--- src/rtl/salu_writeback_queue_if.sv ---
// SALU result bus into the writeback queue: valid/ready plus the result payload.
interface salu_writeback_queue_if;
  logic        in_valid;
  logic        in_ready;
  logic [7:0]  in_dst;
  logic [63:0] in_data;
  logic        in_is64;
  logic        in_scc_we;
  logic        in_scc;

  modport master (output in_valid, in_dst, in_data, in_is64, in_scc_we, in_scc, input in_ready);
  modport slave  (input in_valid, in_dst, in_data, in_is64, in_scc_we, in_scc, output in_ready);
endinterface

--- src/rtl/salu_writeback_queue.sv ---
// In-order SALU writeback FIFO draining one entry per cycle to the SGPR write port,
// dropping writes to protected SGPRs and flagging operand hazards on pending dests.
module salu_writeback_queue #(
  parameter int DEPTH = 4,
  parameter int CNT_W = 3
) (
  input  logic                  clock,
  input  logic                  reset_n,
  salu_writeback_queue_if.slave in_if,
  input  logic                  hold,
  input  logic [7:0]            rd_addr0,
  input  logic [7:0]            rd_addr1,
  output logic                  hazard,
  output logic [7:0]            w0,
  output logic [63:0]           wv,
  output logic                  en_w,
  output logic                  en_64,
  output logic                  scc_val,
  output logic                  ro_err,
  output logic [CNT_W-1:0]      count
);
  localparam int PTR_W = $clog2(DEPTH);

  typedef struct packed {
    logic [7:0]  dst;
    logic [63:0] data;
    logic        is64;
    logic        scc_we;
    logic        scc;
    logic        ill;
  } entry_t;

  function automatic logic ill_addr(input logic [7:0] a);
    return (a == 8'h7D) || (a >= 8'h80 && a <= 8'hE8) ||
           (a >= 8'hF0 && a <= 8'hF8) || (a >= 8'hFB && a <= 8'hFD);
  endfunction

  function automatic logic hit(input logic [7:0] d, input logic w, input logic [7:0] a);
    return (a == d) || (w && a == d + 8'd1);
  endfunction

  entry_t             mem [DEPTH];
  logic [PTR_W-1:0]   wr_ptr, rd_ptr;
  logic               full, push, pop;
  entry_t             in_e, head;

  assign full         = (count == CNT_W'(DEPTH));
  assign in_if.in_ready = !full;
  assign push         = in_if.in_valid && !full;
  assign pop          = (count != '0) && !hold;
  assign head         = mem[rd_ptr];

  // Legality is resolved at enqueue so drain and hazard logic see one flag.
  // An is64 write at 0xFF would wrap to SGPR 0, which is never allowed.
  always_comb begin
    in_e        = '0;
    in_e.dst    = in_if.in_dst;
    in_e.data   = in_if.in_is64 ? in_if.in_data : {32'b0, in_if.in_data[31:0]};
    in_e.is64   = in_if.in_is64;
    in_e.scc_we = in_if.in_scc_we;
    in_e.scc    = in_if.in_scc;
    in_e.ill    = ill_addr(in_if.in_dst) ||
                  (in_if.in_is64 && (in_if.in_dst == 8'hFF || ill_addr(in_if.in_dst + 8'd1)));
  end

  always_ff @(posedge clock) begin
    if (push) mem[wr_ptr] <= in_e;
  end

  always_ff @(posedge clock or negedge reset_n) begin
    if (!reset_n) begin
      wr_ptr  <= '0;
      rd_ptr  <= '0;
      count   <= '0;
      w0      <= '0;
      wv      <= '0;
      en_w    <= 1'b0;
      en_64   <= 1'b0;
      scc_val <= 1'b0;
      ro_err  <= 1'b0;
    end else begin
      if (push) wr_ptr <= wr_ptr + 1'b1;
      if (pop)  rd_ptr <= rd_ptr + 1'b1;
      if (push && !pop)      count <= count + 1'b1;
      else if (!push && pop) count <= count - 1'b1;
      en_w   <= 1'b0;
      en_64  <= 1'b0;
      ro_err <= 1'b0;
      if (pop) begin
        w0     <= head.dst;
        wv     <= head.data;
        en_w   <= !head.ill;
        en_64  <= !head.ill && head.is64;
        ro_err <= head.ill;
        if (head.scc_we) scc_val <= head.scc;
      end
    end
  end

  // en_64 doubles as the in-flight write's is64 since en_w implies a legal entry.
  always_comb begin
    entry_t e;
    hazard = en_w && (hit(w0, en_64, rd_addr0) || hit(w0, en_64, rd_addr1));
    for (int k = 0; k < DEPTH; k++) begin
      e = mem[rd_ptr + PTR_W'(k)];
      if (CNT_W'(k) < count && !e.ill &&
          (hit(e.dst, e.is64, rd_addr0) || hit(e.dst, e.is64, rd_addr1)))
        hazard = 1'b1;
    end
  end
endmodule

--- src/flat_wrapper.sv ---
// flat-port wrapper written by rule: the top's interface ports become plain ports
module salu_writeback_queue_flat 
#(
  parameter int DEPTH = 4,
  parameter int CNT_W = 3
)
  (clock, reset_n, hold, rd_addr0, rd_addr1, hazard, w0, wv, en_w, en_64, scc_val, ro_err, count, in_if_in_valid, in_if_in_dst, in_if_in_data, in_if_in_is64, in_if_in_scc_we, in_if_in_scc, in_if_in_ready);
  salu_writeback_queue_if in_if_i ();
  input  logic clock;
  input  logic reset_n;
  input  logic hold;
  input  logic [7:0] rd_addr0;
  input  logic [7:0] rd_addr1;
  output logic hazard;
  output logic [7:0] w0;
  output logic [63:0] wv;
  output logic en_w;
  output logic en_64;
  output logic scc_val;
  output logic ro_err;
  output logic [CNT_W-1:0] count;
  input wire logic [$bits(in_if_i.in_valid)-1:0] in_if_in_valid;
  input wire logic [$bits(in_if_i.in_dst)-1:0] in_if_in_dst;
  input wire logic [$bits(in_if_i.in_data)-1:0] in_if_in_data;
  input wire logic [$bits(in_if_i.in_is64)-1:0] in_if_in_is64;
  input wire logic [$bits(in_if_i.in_scc_we)-1:0] in_if_in_scc_we;
  input wire logic [$bits(in_if_i.in_scc)-1:0] in_if_in_scc;
  output wire logic [$bits(in_if_i.in_ready)-1:0] in_if_in_ready;
  assign in_if_i.in_valid = in_if_in_valid;
  assign in_if_i.in_dst = in_if_in_dst;
  assign in_if_i.in_data = in_if_in_data;
  assign in_if_i.in_is64 = in_if_in_is64;
  assign in_if_i.in_scc_we = in_if_in_scc_we;
  assign in_if_i.in_scc = in_if_in_scc;
  assign in_if_in_ready = in_if_i.in_ready;
  salu_writeback_queue #(.DEPTH(DEPTH), .CNT_W(CNT_W)) u_core (.clock(clock), .reset_n(reset_n), .in_if(in_if_i), .hold(hold), .rd_addr0(rd_addr0), .rd_addr1(rd_addr1), .hazard(hazard), .w0(w0), .wv(wv), .en_w(en_w), .en_64(en_64), .scc_val(scc_val), .ro_err(ro_err), .count(count));
endmodule
--- config.mk ---
export PLATFORM = asap7
export DESIGN_NAME = salu_writeback_queue_flat
export DESIGN_NICKNAME = d
export VERILOG_FILES = /design/src/rtl/salu_writeback_queue_if.sv /design/src/rtl/salu_writeback_queue.sv /design/src/flat_wrapper.sv
export SDC_FILE = /design/constraint.sdc
export NUM_CORES = 1
export LEC_CHECK = 0
export BUFFER_PORTS_ARGS = -buffer_cell BUFx2_ASAP7_75t_R
export CAP_MARGIN = 20
export CORE_AREA = 0.5 0.5 32.9 20.2
export CORNER = BC
export CTS_BUF_LIST = BUFx16f_ASAP7_75t_R
export DETAILED_ROUTE_END_ITERATION = 8
export DIE_AREA = 0 0 33.4 20.7
export GPL_TIMING_DRIVEN = 0
export PLACE_DENSITY = 0.7
export RECOVER_POWER = 100
export SLEW_MARGIN = 5
export SYNTH_ARGS = -nofsm -noshare
export SYNTH_HDL_FRONTEND = slang
export SYNTH_SLANG_ARGS = --single-unit
--- constraint.sdc ---
# times in ps, capacitances in fF
create_clock -name clock -period 398 [get_ports clock]
set_clock_uncertainty 10 [all_clocks]
set_input_delay 19.9 -clock clock [delete_from_list [all_inputs] [get_ports clock]]
set_output_delay 19.9 -clock clock [all_outputs]
set_load 1 [all_outputs]
* Word level (Yosys, flattened, before mapping)
Memory sizes are Yosys's and may differ from the RTL's.
Cells that the tools add are included.
** Cells by class
- Div/mod/pow operators :: 0
- Equality and inequality tests :: 24
- Shifts and indexed selects :: 0
- Reductions and logical operators :: 65
- Bitwise logic cells :: 0
- $mul :: 0
- Add/subtract/negate cells :: 12
- $lt $le $gt $ge :: 16
- Multiplexer cells :: 12
** Operator list (count)
- $eq A8 B8 Y1 :: 20
- $mux W64 :: 1
- $add A8 B1 Y8 const B :: 6
- $ge A8 B8 Y1 const B :: 6
- $le A8 B8 Y1 const B :: 6
- $logic_and A1 B1 Y1 :: 31
- $logic_or A1 B1 Y1 :: 23
- $eq A8 B7 Y1 const B :: 2
- $mux W1 :: 9
- $eq A8 B8 Y1 const B :: 1
- $logic_not A1 Y1 :: 8
- $lt A1 B3 Y1 const A :: 2
- $lt A2 B3 Y1 const A :: 2
- $mux W3 :: 2
- $add A2 B1 Y2 const B :: 2
- $add A2 B2 Y2 const B :: 2
- $add A3 B1 Y3 const B :: 1
- $eq A3 B3 Y1 const B :: 1
- $reduce_bool A3 Y1 :: 1
- $sub A3 B1 Y3 const B :: 1
- $reduce_and A2 Y1 :: 1
- $reduce_bool A2 Y1 :: 1
** Storage, ports and cells
- Input port bits :: 95
- Output and inout port bits :: 81
- Bits in registers :: 83
- Bits in read-only memories :: 0
- Bits in writable memories :: 304
- Memories :: 1
- Latch bits :: 0
- Logic and storage cells :: 139
** Memory list
- u_core.mem :: words 4, width 76, rd ports 4, clocked after memory_dff 0, wr ports 1, line salu_writeback_queue.sv:42 : entry_t mem [DEPTH];

* Logic depth before layout (Yosys ltp)
Gate-level depths: netlist of run 1.
An unclocked memory read counts as a cell.
- Word-level depth :: 11
- Mapped depth :: 13
- Mapped depth without buffers :: 9

* Worst setup path before layout of run 1
OpenSTA, ideal clock, no wires.
- Path kind :: flip-flop to output port
- Start point :: register u_core.rd_ptr[1]
- End point :: output hazard
- Arrival :: 295.1 ps
- Cell stages (with the launch flop) :: 11
- Required time :: 368.1 ps
- Path buffers :: 1
- Setup slack :: 73.0 ps
- Cells stage by stage :: DFFASRHQNx1 -> INVx1 -> BUFx2 -> OA211x2 -> NOR2x1 -> OR5x1 -> XOR2x2 -> AND3x1 -> OR2x2 -> AO32x1 -> OR5x1
** On the way
- Longest elaborated chain between the ends :: 11
- Elaborated cells on any way between the ends :: 60
- Classes of those cells :: add/sub (7); eq/ne (16); mux (4); reduce/logical (32); memory (1)
** RTL lines
- start: declaration :: line salu_writeback_queue.sv:43 : logic [PTR_W-1:0] wr_ptr, rd_ptr;
- start signal: assignment :: line salu_writeback_queue.sv:83 : if (pop) rd_ptr <= rd_ptr + 1'b1;
- $add A2 B1 Y2 or $mem_v2 Z4 W76 (tied branches)
- $mem_v2 Z4 W76 *
- $add A8 B1 Y8 or $eq A8 B8 Y1 (tied branches) :: line salu_writeback_queue.sv:39 : return (a == d) || (w && a == d + 8'd1);
- $eq A8 B8 Y1 or $logic_and A1 B1 Y1 (tied branches) :: line salu_writeback_queue.sv:39
- $logic_and A1 B1 Y1 or $logic_or A1 B1 Y1 (tied branches) :: line salu_writeback_queue.sv:39
- $logic_or A1 B1 Y1, on equally long branches :: line salu_writeback_queue.sv:39, salu_writeback_queue.sv:107
- $logic_or A1 B1 Y1 or $logic_and A1 B1 Y1 (tied branches) :: line salu_writeback_queue.sv:107, salu_writeback_queue.sv:106
- $logic_and A1 B1 Y1 or $mux W1 (tied branches) :: line salu_writeback_queue.sv:106 : if (CNT_W'(k) < count && !e.ill &&
- $mux W1 (2 in a row) :: line salu_writeback_queue.sv:106
- $mux W1 * :: line salu_writeback_queue.sv:106
- end: declaration :: line flat_wrapper.sv:14 : output logic hazard;
Every way passes the cells marked *; elsewhere a longest branch is shown, timed or not.

* Final worst setup path of run 1
- Start point :: register u_core.rd_ptr[0]
- End point :: output hazard
Same word-level chain as after synthesis.

==> impl_metrics.csv, run 1 <==
group,metric,value,unit
setup_path,critPathKind,"reg2out",
setup_path,path_buf_inv,4,
routing,firstDrtPassIters,4,
run_status,failed_checks,"setup timing",
routing,drt_iter0_markers,643,
global_routing,grt_start_max_net_pins,35,
sta,rsz0062_at_grt,"yes",
flow_run,max-cap-violations,0,
synthesis,ys.flop_type,"DFFHQNx1",
synthesis,postSynthCellCount,2473,
synthesis,ys_top_cells_by_count,"344 x AO21x1, 304 x DFFHQNx1, 268 x INVx1, 262 x NOR2x1, 204 x NAND2x1",
synthesis,ys_ff_latch,387,
final_layout,fin_util,0.579,
clock_tree,clk_latency,61,ps
clock_tree,cts_tree,"done",
global_routing,grt_usage,0.142,
die,rows,72,
routing,drc,0,
sta,setup_violations,1,
synthesis,synthTopCellsByArea,"DFFHQNx1 28%, DFFASRHQNx1 10%, AO21x1 9.7%",
final_layout,fillCellCount,3262,
routing,ant_nets,0,
die,ios,176,
setup_path,required,368,ps
setup_path,cp-start-kind,"flop",
clock_tree,clk_pin_slew_worst_paths,19,ps
global_routing,grt-ovfl-total,0,
routing,post_drt_wl_per_cell,2.60,um
power,power_density,28800,nW/um^2
clock_tree,cts.sinks,387,
sta,hold_viol_final,0,
setup_path,crit_family,"compound AO/OA/AOI/OAI gates",
placed_design,placed_cell_area,333,sq um
final_layout,final_nets,3139,
global_routing,grt_pass1_vias,22600,
global_routing,grt_pass1_wl,12400,um
synthesis,async_flop_share,0.214,
setup_path,cp_cell_sequence,"BUFx6f, BUFx12f, BUFx12f, NAND2x1, OA211x2, OA222x2, AND4x1, AOI211x1, OR3x1, AO31x2, OA21x2, OR5x1, BUFx3",
placed_design,io_buffers,161,
synthesis,synthDistinctLibCells,43,
final_layout,area_growth,16.9,%
synthesis,synth_area,312,sq um
routing,vias_per_cell,7.82,
routing,wl,8410,um
clock_tree,cts.path.max_buffers,3,
clock_tree,root_buffer,"BUFx16f",
final_layout,final_cell_area,364,sq um
hold_path,hp-class,"in2reg",
die,dieHeight,20.7,um
power,total_power,10.5,mW
setup_path,worst-path-max-fanout,6,
sta,fmax,2440,MHz
die,dieArea,691,sq um
die,die_w,33.4,um
setup_path,end_kind,"output pin",
synthesis,synth_top_area_cell,"DFFHQNx1",
placed_design,routabilityCongestion,0.634,
sta,maxSlewHeadroom,0.514,
synthesis,synth_area_per_cell,0.126,sq um
power,p_leak,222,nW
final_layout,diodes,0,
run_status,outcome,"complete, but fails checks",
final_layout,drive_gt1_frac,0.413,
sta,fin_crit,409,ps
setup_path,crit_slowest_cell,"DFFASRHQNx1",
sta,finalSetupTns,-11.3,ps
clock_tree,cts_buffers,19,
routing,vias,25300,
synthesis,yosysSeqAreaShare,0.386,
clock_tree,cts.htree.levels,1,
sta,finalCritPeriodShare,1.03,
power,peakVddDrop,0.00932,V
setup_path,cp.arrival,379,ps
synthesis,yosysWarnings,1,
sta,max_slew.worst_pin.slew,156,ps
die,start_util,0.495,
die,core_area,629,sq um
sta,fin_ws,-11.3,ps
setup_path,slowest_delay,44,ps
placed_design,dp_hpwl,6220,um
synthesis,yosysMostFrequentCell,"AO21x1",
synthesis,synth_top_area_frac,0.285,
setup_path,path_common_cell,"BUFx12f",
sta,final-max-slew-violation-count,0,
==> layer usage <==
| layer | global-route usage | up-vias | wire [um] | part of all wire |
|---|---|---|---|---|
| M1 | - | 9307 | - | - |
| M2 | 0.383 | 13800 | 3330 | 0.40 |
| M3 | 0.254 | 2035 | 3570 | 0.42 |
| M4 | 0.0483 | 198 | 1330 | 0.16 |
| M5 | 0.0159 | 8 | 161 | 0.019 |
| M6 | 0 | 0 | 12 | 0.0014 |
| M7 | 0 | - | 0 | 0 |
==> final cells by class <==
class | instances | area [sq um] | share of cell area
Multi-Input combinational cell | 1638 | 166 | 0.457
Tap cell | 181 | 5.28 | 0.0145
Sequential cell | 387 | 120 | 0.330
Tie cell | 83 | 3.63 | 0.00997
Clock buffer | 19 | 6.09 | 0.0167
Timing Repair Buffer | 470 | 35.1 | 0.0964
Inverter | 269 | 11.9 | 0.0326
Buffer | 176 | 14.5 | 0.0399
Clock inverter | 14 | 1.17 | 0.00320
==> what timing repair did <==
action                                 4_1_cts  5_1_grt
hold buffers                               274        2
cloned                                       2        1
setup buffers                               23        5
resized for setup                           47        7
pin swaps                                   21       13
setup endpoints to repair                    1        1
endpoints found under the hold margin      322        7
==> final timing paths <==
kind                                    from                end  slack (ps)  cells past startpoint
setup / recovery            u_core.rd_ptr[0]             hazard         -11                     13
hold / removal             in_if_in_data[18]  u_core.mem[0][22]           2                      5
setup reg to reg            u_core.rd_ptr[0]      u_core.wv[49]          81                     12
hold reg to reg            u_core.mem[1][21]  u_core.mem[1][21]          38                      2
max in group asynchronous            reset_n      u_core.wv[40]         291                      7
min in group asynchronous            reset_n       u_core.wv[4]          22                      6
==> tightest hold or removal path: stages <==
cell and delay, ps:
BUFx2 10, BUFx2 12, BUFx2 12, BUFx2 15
AO21x1 16
==> report_power, final <==
| part | internal [mW] | switching [mW] | leakage [nW] |
|---|---|---|---|
| combinational | 3.28 | 3.05 | 157 |
| clock | 0.454 | 0.525 | 6.86 |
| sequential | 2.70 | 0.491 | 58.0 |
| total | 6.44 | 4.07 | 222 |
==> placed cells by master (no fill, tap or decap), types with 9 or more instances in the layout <==
| cell type | count |
|---|---|
| AND2x2 | 142 |
| AND3x1 | 20 |
| AND4x1 | 23 |
| AO211x2 | 22 |
| AO21x1 | 341 |
| AOI21x1 | 13 |
| BUFx16f | 19 |
| BUFx2 | 593 |
| BUFx3 | 35 |
| DFFASRHQNx1 | 83 |
| DFFHQNx1 | 304 |
| INVx1 | 271 |
| NAND2x1 | 204 |
| NAND3x1 | 9 |
| NOR2x1 | 257 |
| OA211x2 | 197 |
| OA21x2 | 103 |
| OAI21x1 | 12 |
| OR3x1 | 108 |
| OR4x1 | 18 |
| TIEHIx1 | 83 |
| XNOR2x2 | 67 |
| XOR2x2 | 26 |
==> stage by stage <==
stage               std cells  worst slack, ps  hold slack (ps)
floorplan                2555             73.0            -7.00
global placement         2897             21.0             29.8
detailed placement       2899             17.0             28.3
CTS                      3230            -5.88           0.0268
global route             3237            -13.9             1.34
finish                   3237            -11.3             2.33
==> sequential cells by signal (all words and copies together), names as in the netlist <==
signal          count
u_core.en_64        1
u_core.wr_ptr       2
u_core.en_w         1
u_core.mem        304
u_core.count        3
u_core.w0           8
u_core.ro_err       1
u_core.wv          64
u_core.rd_ptr       2
u_core.scc_val      1
==> logic make-up after synthesis <==
family          count (synthesis)  share of synthesized area
other cells                     1                   0.000140
buf+inv                       447                     0.0816
flops                         387                      0.386
simple gates                  819                      0.237
compound gates                726                      0.248
xor+xnor                       93                     0.0479
(Power assumes the default switching activity.)
==> run 2: changes to the inputs <==
--- a/config.mk
+++ b/config.mk
@@ -6,7 +6,7 @@
 export NUM_CORES = 1
 export LEC_CHECK = 0
 export BUFFER_PORTS_ARGS = -buffer_cell BUFx2_ASAP7_75t_R
-export CAP_MARGIN = 20
+export CAP_MARGIN = 0
 export CORE_AREA = 0.5 0.5 32.9 20.2
 export CORNER = BC
 export CTS_BUF_LIST = BUFx16f_ASAP7_75t_R
@@ -15,7 +15,9 @@
 export GPL_TIMING_DRIVEN = 0
 export PLACE_DENSITY = 0.7
 export RECOVER_POWER = 100
+export SETUP_SLACK_MARGIN = 30.0
 export SLEW_MARGIN = 5
 export SYNTH_ARGS = -nofsm -noshare
 export SYNTH_HDL_FRONTEND = slang
 export SYNTH_SLANG_ARGS = --single-unit
+export TNS_END_PERCENT = 20
==> run 2 against run 1 <==
  * The run still ends with setup timing unresolved
  * Worst hold slack got worse by 0.19 ps
  * Die area unchanged
  * Register-to-register slack got worse by 8 ps
  * Clock-buffer cell count unchanged
  * Cell count increased by 0.34%
  * Clock power about the same
  * Critical path depth unchanged
  * Combinational power increased by 0.6%
  * Largest power group unchanged
==> impl_metrics.csv, run 2 (synthesis gave the netlist of run 1 again) <==
group,metric,value,unit
die,rows,72,
final_layout,largest-register,"u_core.mem",
sta,rsz0062_at_grt,"yes",
power,power_density,28900,nW/um^2
clock_tree,cts_buffers,19,
sta,max_slew.worst_pin.slew,158,ps
final_layout,mostFrequentLayoutCell,"BUFx2",
final_layout,drive_gt1_frac,0.415,
clock_tree,clk_pin_slew_worst_paths,19,ps
run_status,outcome,"complete, but fails checks",
final_layout,final_cell_mix,"597 x BUFx2, 341 x AO21x1, 304 x DFFHQNx1, 271 x INVx1, 257 x NOR2x1",
sta,fin_crit,416,ps
final_layout,largest_register_ffs,304,
clock_tree,cts.path.max_buffers,3,
placed_design,placed_cell_area,333,sq um
routing,post_drt_wl_per_cell,2.59,um
power,p_sw,4.07,mW
sta,fin_ws,-17.5,ps
global_routing,grt_start_max_net_pins,35,
die,dieArea,691,sq um
placed_design,dp_hpwl,6220,um
clock_tree,cts.htree.levels,1,
final_layout,area_growth,17.2,%
setup_path,worst-path-max-fanout,7,
clock_tree,clk_latency,61,ps
flow_run,max-cap-violations,0,
die,start_util,0.495,
global_routing,grt_pass1_vias,22600,
final_layout,final_cell_area,365,sq um
setup_path,end_kind,"output pin",
routing,ant_nets,0,
sta,hold_viol_final,0,
global_routing,grt-ovfl-total,0,
routing,wl,8420,um
routing,vias,25400,
placed_design,routabilityCongestion,0.634,
clock_tree,cts.sinks,387,
die,die_w,33.4,um
sta,finalCritPeriodShare,1.04,
power,combPwrFrac,0.604,
final_layout,largest_registers,"u_core.mem: 304 flops, u_core.wv: 64 flops, u_core.w0: 8 flops",
power,seq_power_share,0.303,
setup_path,critPathKind,"reg2out",
sta,setup_violations,1,
final_layout,stdcell_count,3248,
sta,fmax,2410,MHz
setup_path,cp-start-kind,"flop",
routing,firstDrtPassIters,4,
final_layout,final_nets,3150,
power,total_power,10.5,mW
global_routing,grt_pass1_wl,12500,um
setup_path,required,368,ps
final_layout,fin_util,0.581,
setup_path,cp.arrival,386,ps
routing,drc,0,
power,power.internal,6.47,mW
clock_tree,root_buffer,"BUFx16f",
placed_design,dp.cells,2899,
die,core_area,629,sq um
power,p_leak,223,nW
run_status,failed_checks,"setup timing",
power,peakVddDrop,0.00933,V
clock_tree,cts_tree,"done",
final_layout,diodes,0,
hold_path,hp-class,"in2reg",
global_routing,grt_usage,0.143,
die,dieHeight,20.7,um
routing,drt_iter0_markers,613,
die,ios,176,
power,clockPowerShare,0.093,
placed_design,io_buffers,161,
sta,final-max-slew-violation-count,0,
sta,maxSlewHeadroom,0.508,
routing,vias_per_cell,7.81,
power,power.share.switching,0.387,
[run 2: cell count changes in the layout (fill, tap and decap cells not counted), sizes merged]
cell / change
BUF: +11
[run 2: through the flow]
stage / worst slack [ps] / hold slack (ps) / setup TNS (ps)
final: -17.5 / 2.14 / -17.5
after global routing: -18.4 / 1.44 / -18.4
after CTS: -8.92 / 0.0268 / -8.92
after detailed placement: 17.0 / 28.3 / 0
after global placement: 21.0 / 29.8 / 0
after floorplan: 73.0 / -7.00 / 0
[run 2: area by class of cell]
cell class,count,area [sq um]
Fill cell,3271,264
Inverter,269,11.9
Clock buffer,19,6.09
Buffer,178,14.7
Timing Repair Buffer,479,35.9
Multi-Input combinational cell,1638,166
Tap cell,181,5.28
Clock inverter,14,1.17
Sequential cell,387,120
Tie cell,83,3.63
[run 2: per-layer routing]
layer	routed length [um]	vias to the layer above	global-route usage
M2	3370	13800	0.385
M1	-	9329	-
M5	153	0	0.0157
M3	3580	2040	0.254
M7	0	-	0
M6	0	0	0
M4	1310	203	0.0482
[run 2: path summary, 6_finish.rpt]
check                      slack, ps  depth (start not counted)           endpoint               from
setup / recovery                 -18                         13             hazard   u_core.rd_ptr[0]
hold / removal                     2                          5  u_core.mem[0][22]  in_if_in_data[18]
setup reg to reg                  74                         12      u_core.wv[49]   u_core.rd_ptr[0]
hold reg to reg                   37                          2  u_core.mem[1][21]  u_core.mem[1][21]
max in group asynchronous        289                          7      u_core.wv[40]            reset_n
min in group asynchronous         20                          6       u_core.w0[3]            reset_n
[run 2: timing repair]
| action | in CTS | in global routing |
|---|---|---|
| hold endpoints to repair | 322 | 7 |
| gates cloned | 5 | 0 |
| hold buffers | 274 | 2 |
| setup buffers | 27 | 8 |
| endpoints found under the setup margin | 1 | 1 |
| resized for setup | 49 | 0 |
| pin swaps | 30 | 4 |
[run 2: critical path, cell delays in order (launching register included)]
cell,delay (ps)
DFFASRHQNx1,48
BUFx6f,19
BUFx12f,17
BUFx12f,15
NAND2x1,12
OA211x2,26
OA222x2,35
AND4x1,31
AOI211x1,10
OR3x1,27
AO31x2,17
OA21x2,16
OR5x1,32
BUFx3,14
[run 2: power by group through the flow]
stage,clock (mW),combinational (mW),sequential [mW]
after detailed placement,0,5.89,3.24
after global routing,1.02,6.58,3.23
final,0.978,6.37,3.19
after global placement,0,5.82,3.24
after CTS,0.975,6.26,3.19
after floorplan,0,5.02,3.19
==> run 3: changes to the inputs <==
--- a/config.mk
+++ b/config.mk
@@ -13,7 +13,7 @@
 export DETAILED_ROUTE_END_ITERATION = 8
 export DIE_AREA = 0 0 33.4 20.7
 export GPL_TIMING_DRIVEN = 0
-export PLACE_DENSITY = 0.7
+export PLACE_DENSITY = 0.72
 export RECOVER_POWER = 100
 export SETUP_SLACK_MARGIN = 30.0
 export SLEW_MARGIN = 5
==> constraint.sdc (replaced) <==
# times in ps, capacitances in fF
create_clock -name clock -period 352 [get_ports clock]
set_clock_uncertainty 10 [all_clocks]
set_input_delay 17.6 -clock clock [delete_from_list [all_inputs] [get_ports clock]]
set_output_delay 17.6 -clock clock [all_outputs]
set_load 1 [all_outputs]
==> run 3 against run 2 <==
  * Wire length rose by 0.37%
  * Largest power group unchanged
  * Die area is the same
  * Global-route usage hardly changed
  * Highest routed layer is now M6
  * Non-clock buffer count increased by 31
  * Critical path type unchanged
  * Critical path depth is the same
  * Final area is 0.87% higher
  * The run still ends with setup timing unresolved
  * Cell count is 0.99% higher
==> impl_metrics.csv, run 3 (synthesis gave the netlist of run 1 again) <==
group,metric,value,unit
final_layout,largest_registers,"u_core.mem: 304 flops, u_core.wv: 64 flops, u_core.w0: 8 flops",
power,combPwrFrac,0.607,
sta,fin_ws,-55.8,ps
run_status,outcome,"complete, but fails checks",
setup_path,cp.arrival,380,ps
final_layout,diodes,0,
routing,drt_iter0_markers,662,
die,ios,176,
clock_tree,cts_tree,"done",
final_layout,area_growth,18.2,%
die,dieArea,691,sq um
setup_path,cp-start-kind,"flop",
global_routing,grt_pass1_wl,12500,um
routing,post_drt_wl_per_cell,2.58,um
sta,rsz0062_at_grt,"yes",
power,power.internal,7.37,mW
setup_path,startpoint,"u_core.rd_ptr[0]",
hold_path,min_from,"in_if_in_data[8]",
power,power_density,32600,nW/um^2
setup_path,r2r_start,"u_core.rd_ptr[0]",
power,p_sw,4.63,mW
routing,vias,25600,
clock_tree,cts.htree.levels,1,
placed_design,dp_hpwl,6150,um
clock_tree,clk_pin_slew_worst_paths,18,ps
final_layout,final_cell_mix,"613 x BUFx2, 339 x AO21x1, 304 x DFFHQNx1, 270 x INVx1, 258 x NOR2x1",
power,peakVddDrop,0.0108,V
clock_tree,clk_latency,64,ps
die,core_area,629,sq um
power,total_power,12.0,mW
power,power.share.switching,0.386,
power,seq_power_share,0.301,
final_layout,drive_gt1_frac,0.424,
sta,fin_crit,408,ps
placed_design,routabilityCongestion,0.636,
die,dieHeight,20.7,um
sta,final-max-slew-violation-count,0,
power,p_leak,226,nW
routing,wl,8450,um
die,rows,72,
placed_design,io_buffers,161,
setup_path,critPathKind,"reg2out",
sta,whs,1.36,ps
sta,max_slew.worst_pin.slew,131,ps
global_routing,grt_pass1_vias,23100,
hold_path,hp-class,"in2reg",
placed_design,place_ws,-10.6,ps
global_routing,grt_start_max_net_pins,84,
final_layout,largest_register_ffs,304,
final_layout,final_nets,3181,
sta,finalCritPeriodShare,1.16,
sta,maxSlewHeadroom,0.592,
sta,hold_viol_final,0,
final_layout,fin_util,0.586,
setup_path,slowest_delay,46,ps
die,start_util,0.495,
clock_tree,cts.path.max_buffers,3,
global_routing,grt_usage,0.143,
global_routing,grt-ovfl-total,0,
setup_path,cp_cell_sequence,"BUFx6f, BUFx12f, BUFx12f, BUFx4, OA211x2, AO21x2, XNOR2x2, AND4x1, AO22x1, AO22x1, AO221x1, OR5x1, BUFx3",
routing,ant_nets,0,
setup_path,worst-path-max-fanout,8,
flow_run,max-cap-violations,0,
setup_path,crit_slowest_cell,"DFFASRHQNx1",
final_layout,mostFrequentLayoutCell,"BUFx2",
sta,setup_violations,1,
final_layout,largest-register,"u_core.mem",
power,clockPowerShare,0.092,
setup_path,required,324,ps
run_status,failed_checks,"setup timing",
clock_tree,cts_buffers,19,
routing,vias_per_cell,7.80,
clock_tree,root_buffer,"BUFx16f",
clock_tree,cts.sinks,387,
die,die_w,33.4,um
routing,drc,0,
setup_path,end_kind,"output pin",
sta,fmax,2450,MHz
routing,firstDrtPassIters,4,
placed_design,placed_cell_area,332,sq um
final_layout,final_cell_area,368,sq um
-- run 3: per-stage QoR --
| step | TNS [ps] | cells |
|---|---|---|
| floorplan | 0 | 2555 |
| global placement | -9.96 | 2897 |
| detailed placement | -10.6 | 2897 |
| CTS | -56.1 | 3259 |
| global route | -63.5 | 3280 |
| finish | -55.8 | 3280 |
-- run 3: power by group through the flow --
stage / Sequential, mW / Clock, mW / Combinational [mW]
2_1_floorplan: 3.61 / 0 / 5.68
3_3_place_gp: 3.66 / 0 / 6.58
3_5_place_dp: 3.67 / 0 / 6.66
4_1_cts: 3.61 / 1.10 / 7.05
5_1_grt: 3.65 / 1.15 / 7.51
6_report: 3.61 / 1.10 / 7.29
-- run 3: cell type report --
| class | count | area [sq um] |
|---|---|---|
| tap | 181 | 5.28 |
| clock inverter | 15 | 1.22 |
| timing repair buffer | 510 | 38.4 |
| fill | 3133 | 260 |
| sequential | 387 | 120 |
| inverter | 269 | 11.9 |
| buffer | 178 | 15.0 |
| clock buffer | 19 | 6.09 |
| tie | 83 | 3.63 |
| multi-input combinational | 1638 | 167 |
-- run 3: final timing paths --
kind                                     end  slack, ps  cells past startpoint
hold reg to reg             u_core.mem[1][9]         37                      2
hold / removal             u_core.mem[2][12]          1                      5
min in group asynchronous       u_core.w0[5]          5                      5
setup / recovery                      hazard        -56                     13
setup reg to reg              u_core.scc_val         44                     12
max in group asynchronous      u_core.wv[41]        267                      6
-- run 3: worst max-delay path, delay by kind of cell, from the launching register on --
family	cells	cell delay, ps
AO/OA/AOI/OAI	5	104
XOR/XNOR	1	23
flip-flops	1	46
AND/OR/NAND/NOR	2	49
buffers and inverters	5	88
-- run 3: layer usage --
metal,vias to the layer above,wire length (um),track usage
M3,2222,3690,0.262
M6,0,3,0
M1,9392,-,-
M7,-,0,0
M5,4,143,0.0139
M2,13800,3180,0.367
M4,209,1440,0.0583
-- run 3: timing repair --
item,4_1_cts,5_1_grt
hold buffers,300,5
pin swaps,22,25
setup endpoints to repair,66,65
setup buffers,25,12
endpoints found under the hold margin,302,25
gates cloned,3,2
gates resized for setup,36,35
